===== src/rtl/posit_batch_sequencer_if.sv =====
// Memory (s2 ports of mem0/mem1) and posit-core handshake bundle for posit_batch_sequencer.
// master = sequencer side, slave = memories + arithmetic core side.
interface posit_batch_sequencer_if #(
  parameter int POSIT_WIDTH = 32,
  parameter int ADDR_WIDTH  = 12
);
  logic [ADDR_WIDTH-1:0]  mem0_address;
  logic                   mem0_chipselect;
  logic                   mem0_clken;
  logic                   mem0_write;
  logic [7:0]             mem0_writedata;
  logic [7:0]             mem0_readdata;
  logic [ADDR_WIDTH-1:0]  mem1_address;
  logic                   mem1_chipselect;
  logic                   mem1_clken;
  logic                   mem1_write;
  logic [7:0]             mem1_writedata;
  logic [7:0]             mem1_readdata;
  logic                   op_valid;
  logic                   op_ready;
  logic [POSIT_WIDTH-1:0] num1;
  logic [POSIT_WIDTH-1:0] num2;
  logic                   res_valid;
  logic [POSIT_WIDTH-1:0] result;

  modport master (
    output mem0_address, mem0_chipselect, mem0_clken, mem0_write, mem0_writedata,
    output mem1_address, mem1_chipselect, mem1_clken, mem1_write, mem1_writedata,
    output op_valid, num1, num2,
    input  mem0_readdata, mem1_readdata, op_ready, res_valid, result
  );

  modport slave (
    input  mem0_address, mem0_chipselect, mem0_clken, mem0_write, mem0_writedata,
    input  mem1_address, mem1_chipselect, mem1_clken, mem1_write, mem1_writedata,
    input  op_valid, num1, num2,
    output mem0_readdata, mem1_readdata, op_ready, res_valid, result
  );
endinterface


===== src/rtl/posit_batch_sequencer.sv =====
// Batch sequencer: streams posit operand pairs from mem0/mem1 through one core, writes results to mem0.
// Optional watchdog on the ISSUE/WAIT stall enabled by defining POSIT_SEQ_TIMEOUT_EN.
module posit_batch_sequencer #(
  parameter int POSIT_WIDTH    = 32,
  parameter int ADDR_WIDTH     = 12,
  parameter int MEM_RD_LAT     = 1,
  parameter int CNT_WIDTH      = 16,
  parameter int TIMEOUT_CYCLES = 4096
) (
  input  logic                  clock,
  input  logic                  reset,
  input  logic                  start,
  input  logic                  abort,
  input  logic [CNT_WIDTH-1:0]  count,
  posit_batch_sequencer_if.master bus,
  output logic                  busy,
  output logic                  completed,
  output logic                  error,
  output logic [CNT_WIDTH-1:0]  done_count
);
  localparam int          B         = POSIT_WIDTH / 8;
  localparam int          FETCH_LEN = B + MEM_RD_LAT;
  localparam int          PH_W      = $clog2(FETCH_LEN + 1);
  localparam logic [63:0] MAXN      = (64'd1 << ADDR_WIDTH) / 64'(B);

  typedef enum logic [2:0] {
    S_IDLE, S_FETCH, S_ISSUE, S_WAIT, S_WRITE, S_NEXT, S_DONE
  } state_t;

  state_t                 state_r;
  logic                   start_r, start_d_r;
  logic [CNT_WIDTH-1:0]   count_r, done_r;
  logic [ADDR_WIDTH-1:0]  base_r, addr0_r, addr1_r;
  logic [PH_W-1:0]        phase_r;
  logic                   cs0_r, cs1_r, we_r, opv_r;
  logic                   busy_r, completed_r, error_r;
  logic [7:0]             wd_r;
  logic [POSIT_WIDTH-1:0] num1_r, num2_r, res_r;
  logic                   edge_s, abort_s, timeout_s;

  // Start edge qualification and batch termination request
  always_comb begin
    edge_s  = 1'b0;
    abort_s = 1'b0;
    if (start_r && !start_d_r && !abort) begin
      edge_s = 1'b1;
    end else begin
      edge_s = 1'b0;
    end
    if (state_r != S_IDLE) begin
      abort_s = abort | timeout_s;
    end else begin
      abort_s = 1'b0;
    end
  end

`ifdef POSIT_SEQ_TIMEOUT_EN
  localparam int WD_W = $clog2(TIMEOUT_CYCLES + 1);
  logic [WD_W-1:0] wd_cnt_r, wd_cur_s;
  state_t          wd_state_r;
  logic            stall_s;

  // Stall age: zero on the first cycle of each ISSUE/WAIT entry
  always_comb begin
    stall_s  = (state_r == S_ISSUE) || (state_r == S_WAIT);
    wd_cur_s = {WD_W{1'b0}};
    if (state_r != wd_state_r) begin
      wd_cur_s = {WD_W{1'b0}};
    end else begin
      wd_cur_s = wd_cnt_r;
    end
    timeout_s = stall_s && (wd_cur_s == WD_W'(TIMEOUT_CYCLES - 1));
  end

  // Watchdog counter
  always_ff @(posedge clock or posedge reset) begin
    if (reset) begin
      wd_cnt_r   <= {WD_W{1'b0}};
      wd_state_r <= S_IDLE;
    end else begin
      wd_state_r <= state_r;
      if (stall_s) begin
        wd_cnt_r <= wd_cur_s + WD_W'(1);
      end else begin
        wd_cnt_r <= {WD_W{1'b0}};
      end
    end
  end
`else
  // No watchdog: ISSUE/WAIT may stall indefinitely
  always_comb begin
    timeout_s = 1'b0;
  end
`endif

  // Sequencer FSM with all outputs registered
  always_ff @(posedge clock or posedge reset) begin
    if (reset) begin
      state_r     <= S_IDLE;
      start_r     <= 1'b0;
      start_d_r   <= 1'b0;
      count_r     <= {CNT_WIDTH{1'b0}};
      done_r      <= {CNT_WIDTH{1'b0}};
      base_r      <= {ADDR_WIDTH{1'b0}};
      addr0_r     <= {ADDR_WIDTH{1'b0}};
      addr1_r     <= {ADDR_WIDTH{1'b0}};
      phase_r     <= {PH_W{1'b0}};
      cs0_r       <= 1'b0;
      cs1_r       <= 1'b0;
      we_r        <= 1'b0;
      opv_r       <= 1'b0;
      busy_r      <= 1'b0;
      completed_r <= 1'b0;
      error_r     <= 1'b0;
      wd_r        <= 8'h00;
      num1_r      <= {POSIT_WIDTH{1'b0}};
      num2_r      <= {POSIT_WIDTH{1'b0}};
      res_r       <= {POSIT_WIDTH{1'b0}};
    end else begin
      start_r   <= start;
      start_d_r <= start_r;
      if (abort_s) begin
        // External abort wins over the watchdog; only a timeout reports completion
        state_r     <= S_IDLE;
        busy_r      <= 1'b0;
        cs0_r       <= 1'b0;
        cs1_r       <= 1'b0;
        we_r        <= 1'b0;
        opv_r       <= 1'b0;
        error_r     <= 1'b1;
        completed_r <= timeout_s & ~abort;
      end else begin
        case (state_r)
          S_IDLE: begin
            if (edge_s) begin
              if (64'(count) > MAXN) begin
                error_r     <= 1'b1;
                completed_r <= 1'b1;
              end else if (count == {CNT_WIDTH{1'b0}}) begin
                error_r     <= 1'b0;
                completed_r <= 1'b1;
                done_r      <= {CNT_WIDTH{1'b0}};
              end else begin
                error_r     <= 1'b0;
                completed_r <= 1'b0;
                done_r      <= {CNT_WIDTH{1'b0}};
                busy_r      <= 1'b1;
                count_r     <= count;
                base_r      <= {ADDR_WIDTH{1'b0}};
                addr0_r     <= {ADDR_WIDTH{1'b0}};
                addr1_r     <= {ADDR_WIDTH{1'b0}};
                cs0_r       <= 1'b1;
                cs1_r       <= 1'b1;
                phase_r     <= {PH_W{1'b0}};
                state_r     <= S_FETCH;
              end
            end else begin
              state_r <= S_IDLE;
            end
          end
          S_FETCH: begin
            // Bytes arrive LSB first; shifting right leaves byte 0 at the bottom
            if (phase_r >= PH_W'(MEM_RD_LAT)) begin
              num1_r <= POSIT_WIDTH'({bus.mem0_readdata, num1_r} >> 8);
              num2_r <= POSIT_WIDTH'({bus.mem1_readdata, num2_r} >> 8);
            end else begin
              num1_r <= num1_r;
            end
            if (int'(phase_r) + 1 < B) begin
              addr0_r <= base_r + ADDR_WIDTH'(phase_r) + ADDR_WIDTH'(1);
              addr1_r <= base_r + ADDR_WIDTH'(phase_r) + ADDR_WIDTH'(1);
            end else begin
              cs0_r <= 1'b0;
              cs1_r <= 1'b0;
            end
            if (phase_r == PH_W'(FETCH_LEN - 1)) begin
              opv_r   <= 1'b1;
              state_r <= S_ISSUE;
            end else begin
              phase_r <= phase_r + PH_W'(1);
            end
          end
          S_ISSUE: begin
            if (opv_r && bus.op_ready) begin
              opv_r   <= 1'b0;
              state_r <= S_WAIT;
            end else begin
              state_r <= S_ISSUE;
            end
          end
          S_WAIT: begin
            if (bus.res_valid) begin
              wd_r    <= bus.result[7:0];
              res_r   <= bus.result >> 8;
              addr0_r <= base_r;
              cs0_r   <= 1'b1;
              we_r    <= 1'b1;
              phase_r <= {PH_W{1'b0}};
              state_r <= S_WRITE;
            end else begin
              state_r <= S_WAIT;
            end
          end
          S_WRITE: begin
            if (int'(phase_r) + 1 < B) begin
              addr0_r <= base_r + ADDR_WIDTH'(phase_r) + ADDR_WIDTH'(1);
              wd_r    <= res_r[7:0];
              res_r   <= res_r >> 8;
              phase_r <= phase_r + PH_W'(1);
            end else begin
              cs0_r   <= 1'b0;
              we_r    <= 1'b0;
              state_r <= S_NEXT;
            end
          end
          S_NEXT: begin
            done_r <= done_r + CNT_WIDTH'(1);
            if (done_r + CNT_WIDTH'(1) == count_r) begin
              state_r <= S_DONE;
            end else begin
              base_r  <= base_r + ADDR_WIDTH'(B);
              addr0_r <= base_r + ADDR_WIDTH'(B);
              addr1_r <= base_r + ADDR_WIDTH'(B);
              cs0_r   <= 1'b1;
              cs1_r   <= 1'b1;
              phase_r <= {PH_W{1'b0}};
              state_r <= S_FETCH;
            end
          end
          S_DONE: begin
            busy_r      <= 1'b0;
            completed_r <= 1'b1;
            state_r     <= S_IDLE;
          end
          default: begin
            busy_r  <= 1'b0;
            cs0_r   <= 1'b0;
            cs1_r   <= 1'b0;
            we_r    <= 1'b0;
            opv_r   <= 1'b0;
            state_r <= S_IDLE;
          end
        endcase
      end
    end
  end

  assign bus.mem0_address    = addr0_r;
  assign bus.mem0_chipselect = cs0_r;
  assign bus.mem0_clken      = busy_r;
  assign bus.mem0_write      = we_r;
  assign bus.mem0_writedata  = wd_r;
  assign bus.mem1_address    = addr1_r;
  assign bus.mem1_chipselect = cs1_r;
  assign bus.mem1_clken      = busy_r;
  assign bus.mem1_write      = 1'b0;
  assign bus.mem1_writedata  = 8'h00;
  assign bus.op_valid        = opv_r;
  assign bus.num1            = num1_r;
  assign bus.num2            = num2_r;
  assign busy                = busy_r;
  assign completed           = completed_r;
  assign error               = error_r;
  assign done_count          = done_r;
endmodule

===== src/flat_wrapper.sv =====
// flat-port wrapper written by rule: the top's interface ports become plain ports
module posit_batch_sequencer_flat 
#(
  parameter int POSIT_WIDTH    = 32,
  parameter int ADDR_WIDTH     = 12,
  parameter int MEM_RD_LAT     = 1,
  parameter int CNT_WIDTH      = 16,
  parameter int TIMEOUT_CYCLES = 4096
)
  (clock, reset, start, abort, count, busy, completed, error, done_count, bus_mem0_address, bus_mem0_chipselect, bus_mem0_clken, bus_mem0_write, bus_mem0_writedata, bus_mem1_address, bus_mem1_chipselect, bus_mem1_clken, bus_mem1_write, bus_mem1_writedata, bus_op_valid, bus_num1, bus_num2, bus_mem0_readdata, bus_mem1_readdata, bus_op_ready, bus_res_valid, bus_result);
  posit_batch_sequencer_if #(.POSIT_WIDTH(POSIT_WIDTH), .ADDR_WIDTH(ADDR_WIDTH)) bus_i ();
  input  logic clock;
  input  logic reset;
  input  logic start;
  input  logic abort;
  input  logic [CNT_WIDTH-1:0] count;
  output logic busy;
  output logic completed;
  output logic error;
  output logic [CNT_WIDTH-1:0] done_count;
  output wire logic [$bits(bus_i.mem0_address)-1:0] bus_mem0_address;
  output wire logic [$bits(bus_i.mem0_chipselect)-1:0] bus_mem0_chipselect;
  output wire logic [$bits(bus_i.mem0_clken)-1:0] bus_mem0_clken;
  output wire logic [$bits(bus_i.mem0_write)-1:0] bus_mem0_write;
  output wire logic [$bits(bus_i.mem0_writedata)-1:0] bus_mem0_writedata;
  output wire logic [$bits(bus_i.mem1_address)-1:0] bus_mem1_address;
  output wire logic [$bits(bus_i.mem1_chipselect)-1:0] bus_mem1_chipselect;
  output wire logic [$bits(bus_i.mem1_clken)-1:0] bus_mem1_clken;
  output wire logic [$bits(bus_i.mem1_write)-1:0] bus_mem1_write;
  output wire logic [$bits(bus_i.mem1_writedata)-1:0] bus_mem1_writedata;
  output wire logic [$bits(bus_i.op_valid)-1:0] bus_op_valid;
  output wire logic [$bits(bus_i.num1)-1:0] bus_num1;
  output wire logic [$bits(bus_i.num2)-1:0] bus_num2;
  input wire logic [$bits(bus_i.mem0_readdata)-1:0] bus_mem0_readdata;
  input wire logic [$bits(bus_i.mem1_readdata)-1:0] bus_mem1_readdata;
  input wire logic [$bits(bus_i.op_ready)-1:0] bus_op_ready;
  input wire logic [$bits(bus_i.res_valid)-1:0] bus_res_valid;
  input wire logic [$bits(bus_i.result)-1:0] bus_result;
  assign bus_mem0_address = bus_i.mem0_address;
  assign bus_mem0_chipselect = bus_i.mem0_chipselect;
  assign bus_mem0_clken = bus_i.mem0_clken;
  assign bus_mem0_write = bus_i.mem0_write;
  assign bus_mem0_writedata = bus_i.mem0_writedata;
  assign bus_mem1_address = bus_i.mem1_address;
  assign bus_mem1_chipselect = bus_i.mem1_chipselect;
  assign bus_mem1_clken = bus_i.mem1_clken;
  assign bus_mem1_write = bus_i.mem1_write;
  assign bus_mem1_writedata = bus_i.mem1_writedata;
  assign bus_op_valid = bus_i.op_valid;
  assign bus_num1 = bus_i.num1;
  assign bus_num2 = bus_i.num2;
  assign bus_i.mem0_readdata = bus_mem0_readdata;
  assign bus_i.mem1_readdata = bus_mem1_readdata;
  assign bus_i.op_ready = bus_op_ready;
  assign bus_i.res_valid = bus_res_valid;
  assign bus_i.result = bus_result;
  posit_batch_sequencer #(.POSIT_WIDTH(POSIT_WIDTH), .ADDR_WIDTH(ADDR_WIDTH), .MEM_RD_LAT(MEM_RD_LAT), .CNT_WIDTH(CNT_WIDTH), .TIMEOUT_CYCLES(TIMEOUT_CYCLES)) u_core (.clock(clock), .reset(reset), .start(start), .abort(abort), .count(count), .bus(bus_i), .busy(busy), .completed(completed), .error(error), .done_count(done_count));
endmodule

===== config.mk =====
export PLATFORM = ihp-sg13g2
export DESIGN_NAME = posit_batch_sequencer_flat
export DESIGN_NICKNAME = d
export VERILOG_FILES = /design/src/rtl/posit_batch_sequencer_if.sv /design/src/rtl/posit_batch_sequencer.sv /design/src/flat_wrapper.sv
export SDC_FILE = /design/constraint.sdc
export NUM_CORES = 1
export LEC_CHECK = 0
export BUFFER_PORTS_ARGS = -buffer_cell sg13g2_buf_1
export CELL_PAD_IN_SITES_DETAIL_PLACEMENT = 0
export CELL_PAD_IN_SITES_GLOBAL_PLACEMENT = 1
export CORE_ASPECT_RATIO = 1.1
export CORE_MARGIN = 25
export CORE_UTILIZATION = 40
export CTS_BUF_LIST = sg13g2_buf_16
export DETAILED_ROUTE_END_ITERATION = 7
export PLACE_DENSITY = 0.87
export SYNTH_ARGS = -nofsm -noshare
export SYNTH_HDL_FRONTEND = slang
export SYNTH_SLANG_ARGS = --single-unit

===== constraint.sdc =====
create_clock -name clock -period 3.59 [get_ports clock]
set_input_delay 0.1795 -clock clock [delete_from_list [all_inputs] [get_ports clock]]
set_output_delay 0.1795 -clock clock [all_outputs]
set_load 0.05 [all_outputs]

======== Word-level counts from Yosys, hierarchy flattened ========
Cells that the tools add are included.
cells by class
  $add $sub $neg .......................... 6
  $lt $le $gt $ge ......................... 3
  equal/unequal tests ..................... 34
  muxes and demuxes ....................... 65
  bitwise gates (word level) .............. 3
  reduce and logical (&&, ||, !) cells .... 38
operators by type and width
  kind                                                                                number
  12-bit two-way mux                                                                  6
  32-bit two-way mux                                                                  2
  32-bit one-hot mux with 2 select lines                                              1
  12-bit one-hot mux with 4 select lines                                              1
  3-bit two-way mux                                                                   15
  12-bit one-hot mux with 3 select lines                                              1
  32-bit by 4-bit < comparator with 1-bit output (second input constant)              1
  16-bit two-way mux                                                                  2
  16-bit one-hot mux with 2 select lines                                              1
  1-bit two-way mux                                                                   24
  12-bit one-hot mux with 2 select lines                                              1
  3-bit by 2-bit inequality test with 1-bit output (second input constant)            7
  2-bit by 1-bit inequality test with 1-bit output (second input constant)            9
  3-bit one-hot mux with 6 select lines                                               1
  16-bit by 1-bit adder with 16-bit output (second input constant)                    1
  16-bit equality test                                                                1
  16-bit by 11-bit greater-than comparator with 1-bit output (second input constant)  1
  16-bit logical NOT                                                                  1
  8-bit two-way mux                                                                   2
  8-bit one-hot mux with 2 select lines                                               1
  4-bit AND reduction                                                                 4
  3-bit one-hot mux with 5 select lines                                               1
  5-bit OR reduction                                                                  3
  7-bit AND reduction                                                                 2
  32 further kinds                                                                    60
word-level totals
  register bits ........................... 187
  input bits .............................. 70
  output and inout port bits .............. 130
  logic and storage cells ................. 169

======== Logic depth before layout (Yosys ltp) ========
Gate-level depths: netlist of run 1.
  depth in word-level cells ............... 7
  depth in mapped cells ................... 13
  depth with buffers taken out ............ 8

======== Worst setup path after synthesis of run 1 ========
No wires, ideal clock.
  path kind ............................... register to register
  start ................................... reg u_core.done_r[0], in the netlist u_core.done_count[0]
  end ..................................... reg u_core.addr0_r[0], in the netlist u_core.bus.mem0_address[0]
  library setup time ...................... 123 ps
  arrival time ............................ 1958 ps
  data required time ...................... 3467 ps
  path slack .............................. 1508 ps
  cell stages (with the launch flop) ...... 14
  path buffers ............................ 5
  period minus slack after synthesis ...... 2082 ps
  cells stage by stage .................... dfrbpq_1 > buf_8 > nand3_1 > buf_4 > nor4_2 > and3_1 > buf_8 > a22oi_1 > a22oi_1 > buf_2 > a21oi_2 > o21ai_1 > buf_8 > mux2_1
on the way
  word-level cells in the longest chain between the ends .. 4
ends and longest elaborated chain
  element                                   RTL line                      source
  start, declared                           posit_batch_sequencer.sv:32   logic [CNT_WIDTH-1:0] count_r, done_r;
  start signal, assigned                    posit_batch_sequencer.sv:103  done_r <= {CNT_WIDTH{1'b0}};
  start signal, assigned                    posit_batch_sequencer.sv:142  done_r <= {CNT_WIDTH{1'b0}};
  start signal, assigned                    posit_batch_sequencer.sv:146  done_r <= {CNT_WIDTH{1'b0}};
  16-bit by 1-bit adder with 16-bit output  posit_batch_sequencer.sv:218  if (done_r + CNT_WIDTH'(1) == count_r) begin
  16-bit equality test                      posit_batch_sequencer.sv:218
  2-bit inequality test (no source line)    -
  8-bit AND reduction (no source line)      -
  end signal, assigned                      posit_batch_sequencer.sv:195  addr0_r <= base_r;
  end signal, assigned                      posit_batch_sequencer.sv:206  addr0_r <= base_r + ADDR_WIDTH'(phase_r) + ADDR_WIDTH'(1);
  end signal, assigned                      posit_batch_sequencer.sv:222  addr0_r <= base_r + ADDR_WIDTH'(B);
  end, declared                             posit_batch_sequencer.sv:33   logic [ADDR_WIDTH-1:0] base_r, addr0_r, addr1_r;
Every way passes these cells.
A chain may end at the register's enable or synchronous reset.

======== Final worst setup path of run 1 ========
  start ................................... reg u_core.done_r[2], in the netlist u_core.done_count[2]
  end ..................................... reg u_core.addr0_r[8], in the netlist u_core.bus.mem0_address[8]
Same word-level chain as after synthesis.

==> summary.md, run 1 <==
| Metric | Value |
|---|---|
| Largest area contributor in the netlist | `dfrbpq_1` |
| Largest family of logic cells by synthesized area | `simple AND/OR/NAND/NOR gates` |
| DR iter-0 viols | `478` |
| Outcome | `finished with violations` |
| Minimum clock period | `2.709 ns` |
| Initial Utilization | `41.05%` |
| Wire length per cell | `30.11 um` |
| Max-fanout violation count | `1` |
| Vias after detailed routing | `7926` |
| CTS tree | `done` |
| Clock Sinks | `177` |
| Rel. slew slack | `82.45%` |
| Root buffer cell | `buf_16` |
| CP arrival | `2.88 ns` |
| Fin crit share | `75.45%` |
| CP Launch Type | `flop` |
| Fill cells | `2341` |
| Synthesized flop and latch total | `177` |
| Worst slew pin tran | `0.4400 ns` |
| Unique masters post-synth | `31` |
| Ratio of cells with drive above 1 in the final layout | `4.739%` |
| Drt pass-1 iters | `4` |
| Core region area | `41560 sq um` |
| DRT antenna net count | `0` |
| Cell row count | `56` |
| Layout area overhead | `21.92%` |
| Worst setup EP type | `flop` |
| Tap cell count | `0` |
| Total gr overflow | `0` |
| Die area | `65820 sq um` |
| Skew-Pair Late Insertion Delay | `0.30 ns` |
| First-pass GRT wire length | `58.52 mm` |
| Syn Area/Cell | `17.20 sq um` |
| Area fraction of the dominant cell type after synthesis | `50.83%` |
| Xor/xnor share of the synthesized area | `2.042%` |
| Ranking of synthesized cells by area | `dfrbpq_1, mux2_1, o21ai_1, a21oi_1, nor2_1` |
| Layout Nets | `1323` |
| Final setup violation count | `0` |
| H-Tree Depth | `5` |
| RePlAce Congestion | `0.5676` |
| Detailed placement HPWL | `29.85 mm` |
| CP required | `3.76 ns` |
| Drt via density | `6.261` |
| Initial antenna violation count | `0` |
| Max-cap violations | `0` |
| Final Hold Vio Count | `0` |
| Die height | `266.6 um` |
| Placed instance count | `1197` |
| Routed wire length | `38.12 mm` |
| DRC viols | `0` |
| Die width | `246.9 um` |
| Max Freq | `369.2 MHz` |
| Simple-Gate Fraction of Synth Area | `15.55%` |
| Max Clock Skew | `0.01913 ns` |
| Syn Std Cell Area | `17060 sq um` |
| Worst vdd ir | `6318 uV` |
| CTS buffer count | `49` |
| Post-synthesis mux area share | `10.85%` |
| Unrepaired setup endpoints after global routing | `no` |
| Cells after Synth | `992` |
| Most common cell after layout, fill and taps aside | `buf_1` |
| Kind of critical path | `reg -> reg` |
| Post_cts resized | `0` |
| Max-slew violations | `0` |
| Largest net degree at the start of global routing | `17` |
| Boundary Pins | `200` |
| # diodes | `0` |
| Crit-path max FO | `8` |
| Most frequent cells in the layout | `buf_1, dfrbpq_1, mux2_1` |
| Non-Filler Instances | `1266` |
| Ys flop type | `dfrbpq_1` |
| Overall Global Routing Usage | `7.578%` |
| Vias in the first global route | `8374` |
| Register Area | `8671 sq um` |
| Clock transition at path regs | `0.02 ns` |
| Failing checks | `fanout limit` |
| Register area share after synthesis | `50.83%` |
| Ys Warns | `1` |
| Leak Pwr | `1434 nW` |
| Setup TNS | `0 ns` |
| Max Root-Sink Buffers | `3` |
| Footprint of the multi-input gates | `7285 sq um` |
| Compound-cell area share of the yosys netlist | `14.26%` |
| Hold Path Class | `in -> reg` |
| Pwr/cell area | `406.5 nW/um^2` |
| I/O Buffers | `190` |
-- cell families (layout without fill, tap and decap cells) --
family | Yosys count | after routing
AND/OR/NAND/NOR | 303 | 303
other | 1 | 9
flip-flops | 177 | 177
buffers and inverters | 143 | 409
AO/OA/AOI/OAI | 242 | 242
XOR/XNOR | 24 | 24
multiplexers | 102 | 102
-- registers in the layout, summed over array words and instances, names as in the netlist, 3 cells and up --
signal,cells
u_core.bus.num1,32
u_core.bus.num2,32
u_core.res_r,24
u_core.count_r,16
u_core.done_count,16
u_core.bus.mem0_address,12
u_core.bus.mem1_address,12
u_core.base_r,10
u_core.bus.mem0_writedata,8
u_core.phase_r,3
u_core.state_r,3
-- final timing paths --
kind	startpoint	to	slack, ns	cells after the start
hold reg to reg	u_core.start_r$_DFF_PP0_	u_core.start_d_r$_DFF_PP0_	0.21	0
min in group asynchronous	reset	u_core.bus.num2[11]$_DFFE_PP0P_	0.33	3
setup reg to reg	u_core.done_count[2]$_DFFE_PP0P_	u_core.bus.mem0_address[8]$_DFFE_PP0P_	0.88	9
max in group asynchronous	reset	u_core.bus.mem1_address[8]$_DFFE_PP0P_	2.29	7
hold / removal	bus_result[25]	u_core.res_r[17]$_DFFE_PP0P_	0.07	3
setup / recovery	u_core.done_count[2]$_DFFE_PP0P_	u_core.bus.mem0_address[8]$_DFFE_PP0P_	0.88	9
-- per-layer routing --
metal   vias to the layer above  routed length, um  track usage (%)
Metal1                     4100                  -                -
Metal2                     3595              19200            18.05
Metal3                      231              17810            12.75
Metal4                        0               1106                0
Metal5                        -                  0                0
-- area by class of cell --
class	instances	share of cell area, %
tie	9	0.3141
timing repair buffer	301	10.74
sequential	177	41.69
clock buffer	49	10.69
inverter	44	1.152
clock inverter	15	0.3926
multi-input combinational	671	35.03
-- through the flow --
step                      cell area (sq um)  hold WS, ns  power (mW)  worst slack (ns)  utilization (%)
after floorplan                       17120       0.1930       5.200            0.1959                -
after global placement                18410       0.1960       5.676             1.045            44.31
after detailed placement              18410       0.2033       5.713            0.9501            44.31
after CTS                             20730      0.03042       8.506            0.9619            49.89
after global routing                  20800     0.001456       8.798            0.7312            50.05
final                                 20800      0.06597       8.455            0.8812            50.05
-- power breakdown --
group,internal [mW],switching (mW),total [mW]
logic,0.600,1.35,1.95
registers,3.49,0.247,3.74
clock network,1.99,0.773,2.76
-- critical path: stages (launching register included) --
cell and delay, ns:
dfrbpq_1 0.24, nand3_1 0.41, nor4_2 0.35, and3_1 0.25
a22oi_1 0.11, a22oi_1 0.21, a21oi_2 0.13, o21ai_1 0.38
buf_1 0.29, mux2_1 0.21
-- cells in the mapped netlist (22+ instances only) --
cell	n
o21ai_1	89
a221oi_1	22
a22oi_1	23
inv_1	44
dfrbpq_1	177
nand2_1	55
mux2_1	102
buf_1	78
a21oi_1	88
nor2_1	90
nand3_1	42
and2_1	30
-- what timing repair did --
item,in CTS,in global routing
endpoints found under the hold margin,1,4
hold buffers,1,4
setup buffers,0,0
No activity file was read; power rests on OpenSTA's default activity.
==> run 2, diff against run 1 <==
Settings changed: PLACE_DENSITY 0.87 to 0.84.
Clock period 3.59 ns to 2.8 ns, I/O delays scaled along.
==> run 2 against run 1 <==
The run still ends with fanout limit unresolved; power grew 28%; die area stayed put; non-clock buffer count grew 10; via count about the same; combinational power up 29%; clock power increased by 28%; global-route usage rose by 0.075 points; sequential cell count unchanged; maximum frequency is 7.8% higher; cell area grew 0.71%; routed wire length grew 0.49%; critical endpoint is now u_core.bus.mem0_address[3]$_DFFE_PP0P_.
==> summary.md, run 2 (synthesis results as in run 1) <==
| Metric | Value |
|---|---|
| Outcome | `finished with violations` |
| Failing checks | `fanout limit` |
| Most frequent cells in the layout | `buf_1, dfrbpq_1, mux2_1` |
| CP required | `2.97 ns (-0.79 ns)` |
| Worst vdd ir | `5893 uV (-6.7%)` |
| Part of the power in combinational logic | `23.1% (about the same)` |
| Layout Nets | `1333 (+0.76%)` |
| Dpl ws | `0.3456 ns (-0.6046 ns)` |
| Hold Path Class | `in -> reg` |
| I/O Buffers | `190 (unchanged)` |
| Slowest CP cell | `o21ai_1` |
| Kind of critical path | `reg -> reg` |
| Pwr/cell area | `517.5 nW/um^2 (+27%)` |
| Final setup violation count | `0 (unchanged)` |
| Layout area overhead | `22.78%` |
| Skew-Pair Late Insertion Delay | `0.29 ns (about the same)` |
| Worst-path cell chain | `nand3_1 > buf_1 > nor4_2 > xnor2_1 > nand3b_1 > nor4_2 > a21oi_2 > o21ai_1 > buf_1 > mux2_1` |
| Ratio of cells with drive above 1 in the final layout | `4.937% (+0.20 points)` |
| Die height | `266.6 um (unchanged)` |
| DRT antenna net count | `0 (unchanged)` |
| Post_cts resized | `0 (unchanged)` |
| DR iter-0 viols | `414 (-13%)` |
| Cell row count | `56 (unchanged)` |
| Hold path cells | `3 (unchanged)` |
| Crit-path max FO | `6 (-2)` |
| Final Hold Vio Count | `0 (unchanged)` |
| Boundary Pins | `200 (unchanged)` |
| CP Launch Type | `flop` |
| Rel. slew slack | `80.25% (-2.2 points)` |
| Max-slew violations | `0 (unchanged)` |
| Largest net degree at the start of global routing | `17 (unchanged)` |
| Most common cell after layout, fill and taps aside | `buf_1` |
| Post-CTS setup buffers | `0 (unchanged)` |
| RePlAce Congestion | `0.5648 (-0.49%)` |
| Clk network pwr share | `32.6% (about the same)` |
| Hold Path End | `u_core.res_r[21]$_DFFE_PP0P_` |
| Area after DPL | `18460 sq um (+0.27%)` |
| Worst slew pin tran | `0.4952 ns (+0.05518 ns)` |
| # diodes | `0 (unchanged)` |
| Design area | `20950 sq um (+0.71%)` |
| First-pass GRT wire length | `59.07 mm (+0.93%)` |
| Detailed placement HPWL | `29.81 mm (-0.14%)` |
| Drt pass-1 iters | `4 (unchanged)` |
| Reg2reg start | `u_core.done_count[2]$_DFFE_PP0P_` |
| Sw Pwr | `3.034 mW (+28%)` |
| Min-delay src | `bus_result[29]` |
| DRC viols | `0 (unchanged)` |
| Root buffer cell | `buf_16` |
| Overall Global Routing Usage | `7.653% (+0.075 points)` |
| CP arrival | `2.68 ns (-0.20 ns)` |
| Sw Share | `27.99% (-0.094 points)` |
| Die area | `65820 sq um (unchanged)` |
| Max Clock Skew | `0.005651 ns (-0.01348 ns)` |
| Setup TNS | `0 ns (unchanged)` |
| Max-cap violations | `0 (unchanged)` |
| CTS buffer count | `49 (unchanged)` |
| CP peak stage delay | `0.32 ns (-0.09 ns)` |
| P_int | `7.804 mW (+28%)` |
| Max Root-Sink Buffers | `3 (unchanged)` |
| Routed wire length | `38.31 mm (+0.49%)` |
| Initial Utilization | `41.05% (unchanged)` |
| Max-fanout violation count | `1 (unchanged)` |
| Worst setup EP type | `flop` |
| Tap cell count | `0 (unchanged)` |
| Unrepaired setup endpoints after global routing | `no` |
| Sequential Power Share | `44.3% (about the same)` |
| Minimum clock period | `2.514 ns (-0.1951 ns)` |
| Core region area | `41560 sq um (unchanged)` |
| FF-to-FF setup slack | `0.29 ns (-0.59 ns)` |
| Leak Pwr | `1425 nW (-0.60%)` |
| CTS tree | `done` |
| Clock Sinks | `177 (unchanged)` |
| Worst Slack Setup Final | `0.2863 ns (-0.5949 ns)` |
| Wire length per cell | `30.02 um (-0.30%)` |
| Die width | `246.9 um (unchanged)` |
| Vias after detailed routing | `7922 (-0.050%)` |
| Vias in the first global route | `8308 (-0.79%)` |
| FF-to-FF path depth | `10 (+1)` |
| H-Tree Depth | `5 (unchanged)` |
| Total gr overflow | `0 (unchanged)` |
| Clock transition at path regs | `0.02 ns (about the same)` |
| Drt via density | `6.208 (-0.83%)` |
| Fill cells | `2338 (-0.13%)` |
| FF-to-FF End | `u_core.bus.mem0_address[3]$_DFFE_PP0P_` |
| Initial antenna violation count | `0 (unchanged)` |
| Fin crit share | `89.77% (+14 points)` |
| Max Freq | `397.8 MHz (+7.8%)` |
-- run 2: changes by cell type in the layout (fill, tap and decap cells not counted) --
cell,delta
dlygate4sd3_1,+6
buf_1,+2
buf_2,+1
buf_8,+1
inv_1,-1
inv_2,+1
-- run 2: area by class of cell --
cell class | count | area [sq um] | area share (%)
clock buffers | 49 | 2223 | 10.61
clock inverters | 15 | 81.65 | 0.3898
inverters | 44 | 241.3 | 1.152
repair buffers | 311 | 2379 | 11.36
tie cells | 9 | 65.32 | 0.3119
multi-input cells | 671 | 7285 | 34.78
flip-flops and latches | 177 | 8671 | 41.40
-- run 2: power groups by stage --
stage	registers (mW)	logic, mW	clock network (mW)
2_1_floorplan	5.55	1.10	0
3_3_place_gp	4.81	2.48	0
5_1_grt	4.88	2.70	3.67
3_5_place_dp	4.82	2.51	0
4_1_cts	4.81	2.52	3.56
6_report	4.80	2.51	3.53
-- run 2: how the worst max path moves through the flow --
stage	from	endpoint	slack, ns	depth (start not counted)
finish	u_core.done_count[2]$_DFFE_PP0P_	u_core.bus.mem0_address[3]$_DFFE_PP0P_	0.29	10
global placement	u_core.done_count[2]$_DFFE_PP0P_	u_core.bus.mem0_address[2]$_DFFE_PP0P_	0.43	10
detailed placement	u_core.done_count[2]$_DFFE_PP0P_	u_core.bus.mem0_address[0]$_DFFE_PP0P_	0.35	10
global route	u_core.done_count[5]$_DFFE_PP0P_	u_core.bus.mem0_address[8]$_DFFE_PP0P_	0.11	9
CTS	u_core.done_count[2]$_DFFE_PP0P_	u_core.bus.mem0_address[3]$_DFFE_PP0P_	0.33	10
floorplan	u_core.done_count[0]$_DFFE_PP0P_	u_core.bus.mem0_address[0]$_DFFE_PP0P_	0.72	13
-- run 2: stage by stage --
| stage | instances | utilization, % | power [mW] | hold WS, ns |
|---|---|---|---|---|
| 3_5_place_dp | 1201 | 44.42 | 7.328 | 0.2036 |
| 4_1_cts | 1276 | 50.40 | 10.90 | 0.0002794 |
| 6_report | 1276 | 50.40 | 10.84 | 0.02711 |
| 5_1_grt | 1276 | 50.40 | 11.26 | 0.004058 |
| 3_3_place_gp | 1201 | 44.42 | 7.288 | 0.2015 |
| 2_1_floorplan | 1000 | - | 6.646 | 0.1722 |
-- run 2: worst max-delay path: cells and delay by family, from the launching register on --
family | cells | cell delay [ns]
compound gates | 2 | 0.46
simple gates | 4 | 0.91
flops | 1 | 0.23
buf+inv | 2 | 0.44
mux | 1 | 0.20
xor+xnor | 1 | 0.14
-- run 2: routing by layer --
layer	vias up	part of all wire (%)	wire length (um)	track usage [%]
Metal4	0	2.6	981	0.1679
Metal2	3643	52	19840	18.60
Metal3	166	46	17490	12.44
Metal5	-	0	0	0
Metal1	4113	-	-	-
-- run 2: what timing repair did --
action / CTS / global route
hold endpoints to repair: 11 / 0
hold buffers: 11 / 0
endpoints found under the setup margin: 0 / 0
==> run 3, diff against run 2 <==
Settings changed: SETUP_SLACK_MARGIN set to 0.5.
==> run 3 against run 2 <==
The flow still finishes with violations (fanout limit); final cell count grew 0.94%; first-iteration DRC count is 7.0% lower; non-clock buffer count up 12; combinational power barely moved; register-to-register slack improved by 0.37 ns; clock skew about the same; largest cell class unchanged; worst setup slack improved by 0.37 ns; core utilization grew 0.27 points; global-route usage hardly changed; hold slack about the same; sequential cell count unchanged; highest routed layer unchanged.
==> summary.md, run 3 (synthesis results as in run 1) <==
| Metric | Value |
|---|---|
| CP arrival | `2.32 ns (-0.36 ns)` |
| Unrepaired setup endpoints after global routing | `no` |
| Die height | `266.6 um (unchanged)` |
| Vias after detailed routing | `7963 (+0.52%)` |
| Largest net degree at the start of global routing | `17 (unchanged)` |
| CP Launch Type | `flop` |
| CTS buffer count | `49 (unchanged)` |
| Worst slew pin tran | `0.4884 ns (-0.006771 ns)` |
| CP required | `2.97 ns (about the same)` |
| Final setup violation count | `0 (unchanged)` |
| Layout area overhead | `23.45%` |
| Worst-path cell chain | `nand3_1 > buf_4 > buf_1 > nor4_2 > xnor2_1 > nand3b_1 > nor4_2 > buf_2 > a21oi_2 > o21ai_1 > buf_2 > buf_1 > mux2_1` |
| Tap cell count | `0 (unchanged)` |
| Design area | `21060 sq um (+0.55%)` |
| Drt via density | `6.182 (-0.42%)` |
| Outcome | `finished with violations` |
| Metal4 usage | `0.2519% (+0.084 points)` |
| Rel. slew slack | `80.52% (+0.27 points)` |
| Hold Path Class | `in -> reg` |
| Initial Utilization | `41.05% (unchanged)` |
| Most frequent cells in the layout | `buf_1, dfrbpq_1, mux2_1` |
| Buf/Inv on CP | `5 (+3)` |
| Total gr overflow | `0 (unchanged)` |
| Worst setup EP type | `flop` |
| First-pass GRT wire length | `59.16 mm (+0.16%)` |
| Max-fanout violation count | `1 (unchanged)` |
| Placed instance count | `1201 (unchanged)` |
| Crit-path max FO | `6 (unchanged)` |
| Core region area | `41560 sq um (unchanged)` |
| DRC viols | `0 (unchanged)` |
| Final Hold Vio Count | `0 (unchanged)` |
| Max Clock Skew | `0.005617 ns (-0.00003408 ns)` |
| Cell row count | `56 (unchanged)` |
| Setup TNS | `0 ns (unchanged)` |
| Grt Metal3 use | `12.46% (+0.015 points)` |
| Area after DPL | `18460 sq um (unchanged)` |
| Root buffer cell | `buf_16` |
| Most common cell after layout, fill and taps aside | `buf_1` |
| Leak Pwr | `1420 nW (-0.38%)` |
| Drt pass-1 iters | `4 (unchanged)` |
| Failing checks | `fanout limit` |
| I/O Buffers | `190 (unchanged)` |
| Initial antenna violation count | `0 (unchanged)` |
| Kind of critical path | `reg -> reg` |
| Layout Nets | `1345 (+0.90%)` |
| RePlAce Congestion | `0.5648 (unchanged)` |
| Crit-path leading delay family | `buffers and inverters` |
| DRT antenna net count | `0 (unchanged)` |
| Dpl ws | `0.3456 ns (unchanged)` |
| H-Tree Depth | `5 (unchanged)` |
| Pwr/cell area | `514.9 nW/um^2 (-0.50%)` |
| Worst Slack Setup Final | `0.6520 ns (+0.3657 ns)` |
| Max-cap violations | `0 (unchanged)` |
| Vias in the first global route | `8337 (+0.35%)` |
| Minimum clock period | `2.148 ns (-0.3657 ns)` |
| Detailed placement HPWL | `29.81 mm (unchanged)` |
| CP peak stage delay | `0.23 ns (-0.09 ns)` |
| Max Freq | `465.5 MHz (+17%)` |
| Ratio of cells with drive above 1 in the final layout | `5.435% (+0.50 points)` |
| Die area | `65820 sq um (unchanged)` |
| Die width | `246.9 um (unchanged)` |
| Clock Sinks | `177 (unchanged)` |
| Wire length per cell | `29.78 um (-0.81%)` |
| Boundary Pins | `200 (unchanged)` |
| Overall Global Routing Usage | `7.660% (about the same)` |
| Non-Filler Instances | `1288 (+0.94%)` |
| Clock transition at path regs | `0.02 ns (about the same)` |
| CTS tree | `done` |
| Fin crit share | `76.72% (-13 points)` |
| DR iter-0 viols | `385 (-7.0%)` |
| Max-slew violations | `0 (unchanged)` |
| Max Root-Sink Buffers | `3 (unchanged)` |
| Routed wire length | `38.36 mm (+0.13%)` |
| Routing usage on Metal2 | `18.53% (-0.071 points)` |
| Skew-Pair Late Insertion Delay | `0.29 ns (about the same)` |
| Busiest grt layer | `Metal2` |
| Hold WS | `0.02727 ns (+0.0001530 ns)` |
| Worst vdd ir | `5902 uV (+0.14%)` |
| Slowest CP cell | `dfrbpq_1` |
| # diodes | `0 (unchanged)` |
[run 3: cell types whose count changed in the layout (fill, tap and decap cells not counted)]
cell / delta
buf_1: +6
buf_2: +4
buf_4: +2
a21oi_1: -1
a21oi_2: +1
[run 3: report_power, final]
part           switching, mW  internal, mW  total [mW]
clock                  0.981          2.55        3.53
combinational           1.73         0.784        2.51
sequential             0.324          4.48        4.80
total                   3.03          7.81        10.8
[run 3: final cells by class]
class	count	area [sq um]
inverters	44	241.3
flip-flops and latches	177	8671
clock buffers	49	2223
tie cells	9	65.32
clock inverters	15	81.65
fillers	2332	20500
multi-input cells	671	7290
repair buffers	323	2488
[run 3: worst min-delay path, stage by stage]
cell and delay (ns):
buf_1 0.05, nand3_1 0.04, o21ai_1 0.05
[run 3: metal layers]
layer	part of all wire, %	wire length (um)
Metal2	51	19700
Metal4	3.0	1147
Metal5	0	0
Metal3	46	17510
[run 3: final timing paths]
path | startpoint | end | cells past startpoint | slack (ns)
worst max register to register | u_core.done_count[2]$_DFFE_PP0P_ | u_core.bus.mem0_address[3]$_DFFE_PP0P_ | 13 | 0.65
min in group asynchronous | reset | u_core.bus.num2[8]$_DFFE_PP0P_ | 3 | 0.31
worst min register to register | u_core.start_r$_DFF_PP0_ | u_core.start_d_r$_DFF_PP0_ | 0 | 0.21
max in group asynchronous | reset | u_core.count_r[1]$_DFFE_PP0P_ | 5 | 1.91
worst max-delay path | u_core.done_count[2]$_DFFE_PP0P_ | u_core.bus.mem0_address[3]$_DFFE_PP0P_ | 13 | 0.65
worst min-delay path | bus_result[29] | u_core.res_r[21]$_DFFE_PP0P_ | 3 | 0.03
[run 3: per-stage QoR]
| step | util (%) | total power, mW |
|---|---|---|
| after floorplan | - | 6.646 |
| after global placement | 44.42 | 7.288 |
| after detailed placement | 44.42 | 7.328 |
| after CTS | 50.55 | 10.90 |
| after global routing | 50.68 | 11.27 |
| final | 50.68 | 10.84 |
[run 3: timing repair]
item,CTS,global route
gates resized for setup,0,2
hold endpoints to repair,11,0
hold buffers,11,0
endpoints found under the setup margin,15,22
setup buffers,6,6
pin swaps,3,3
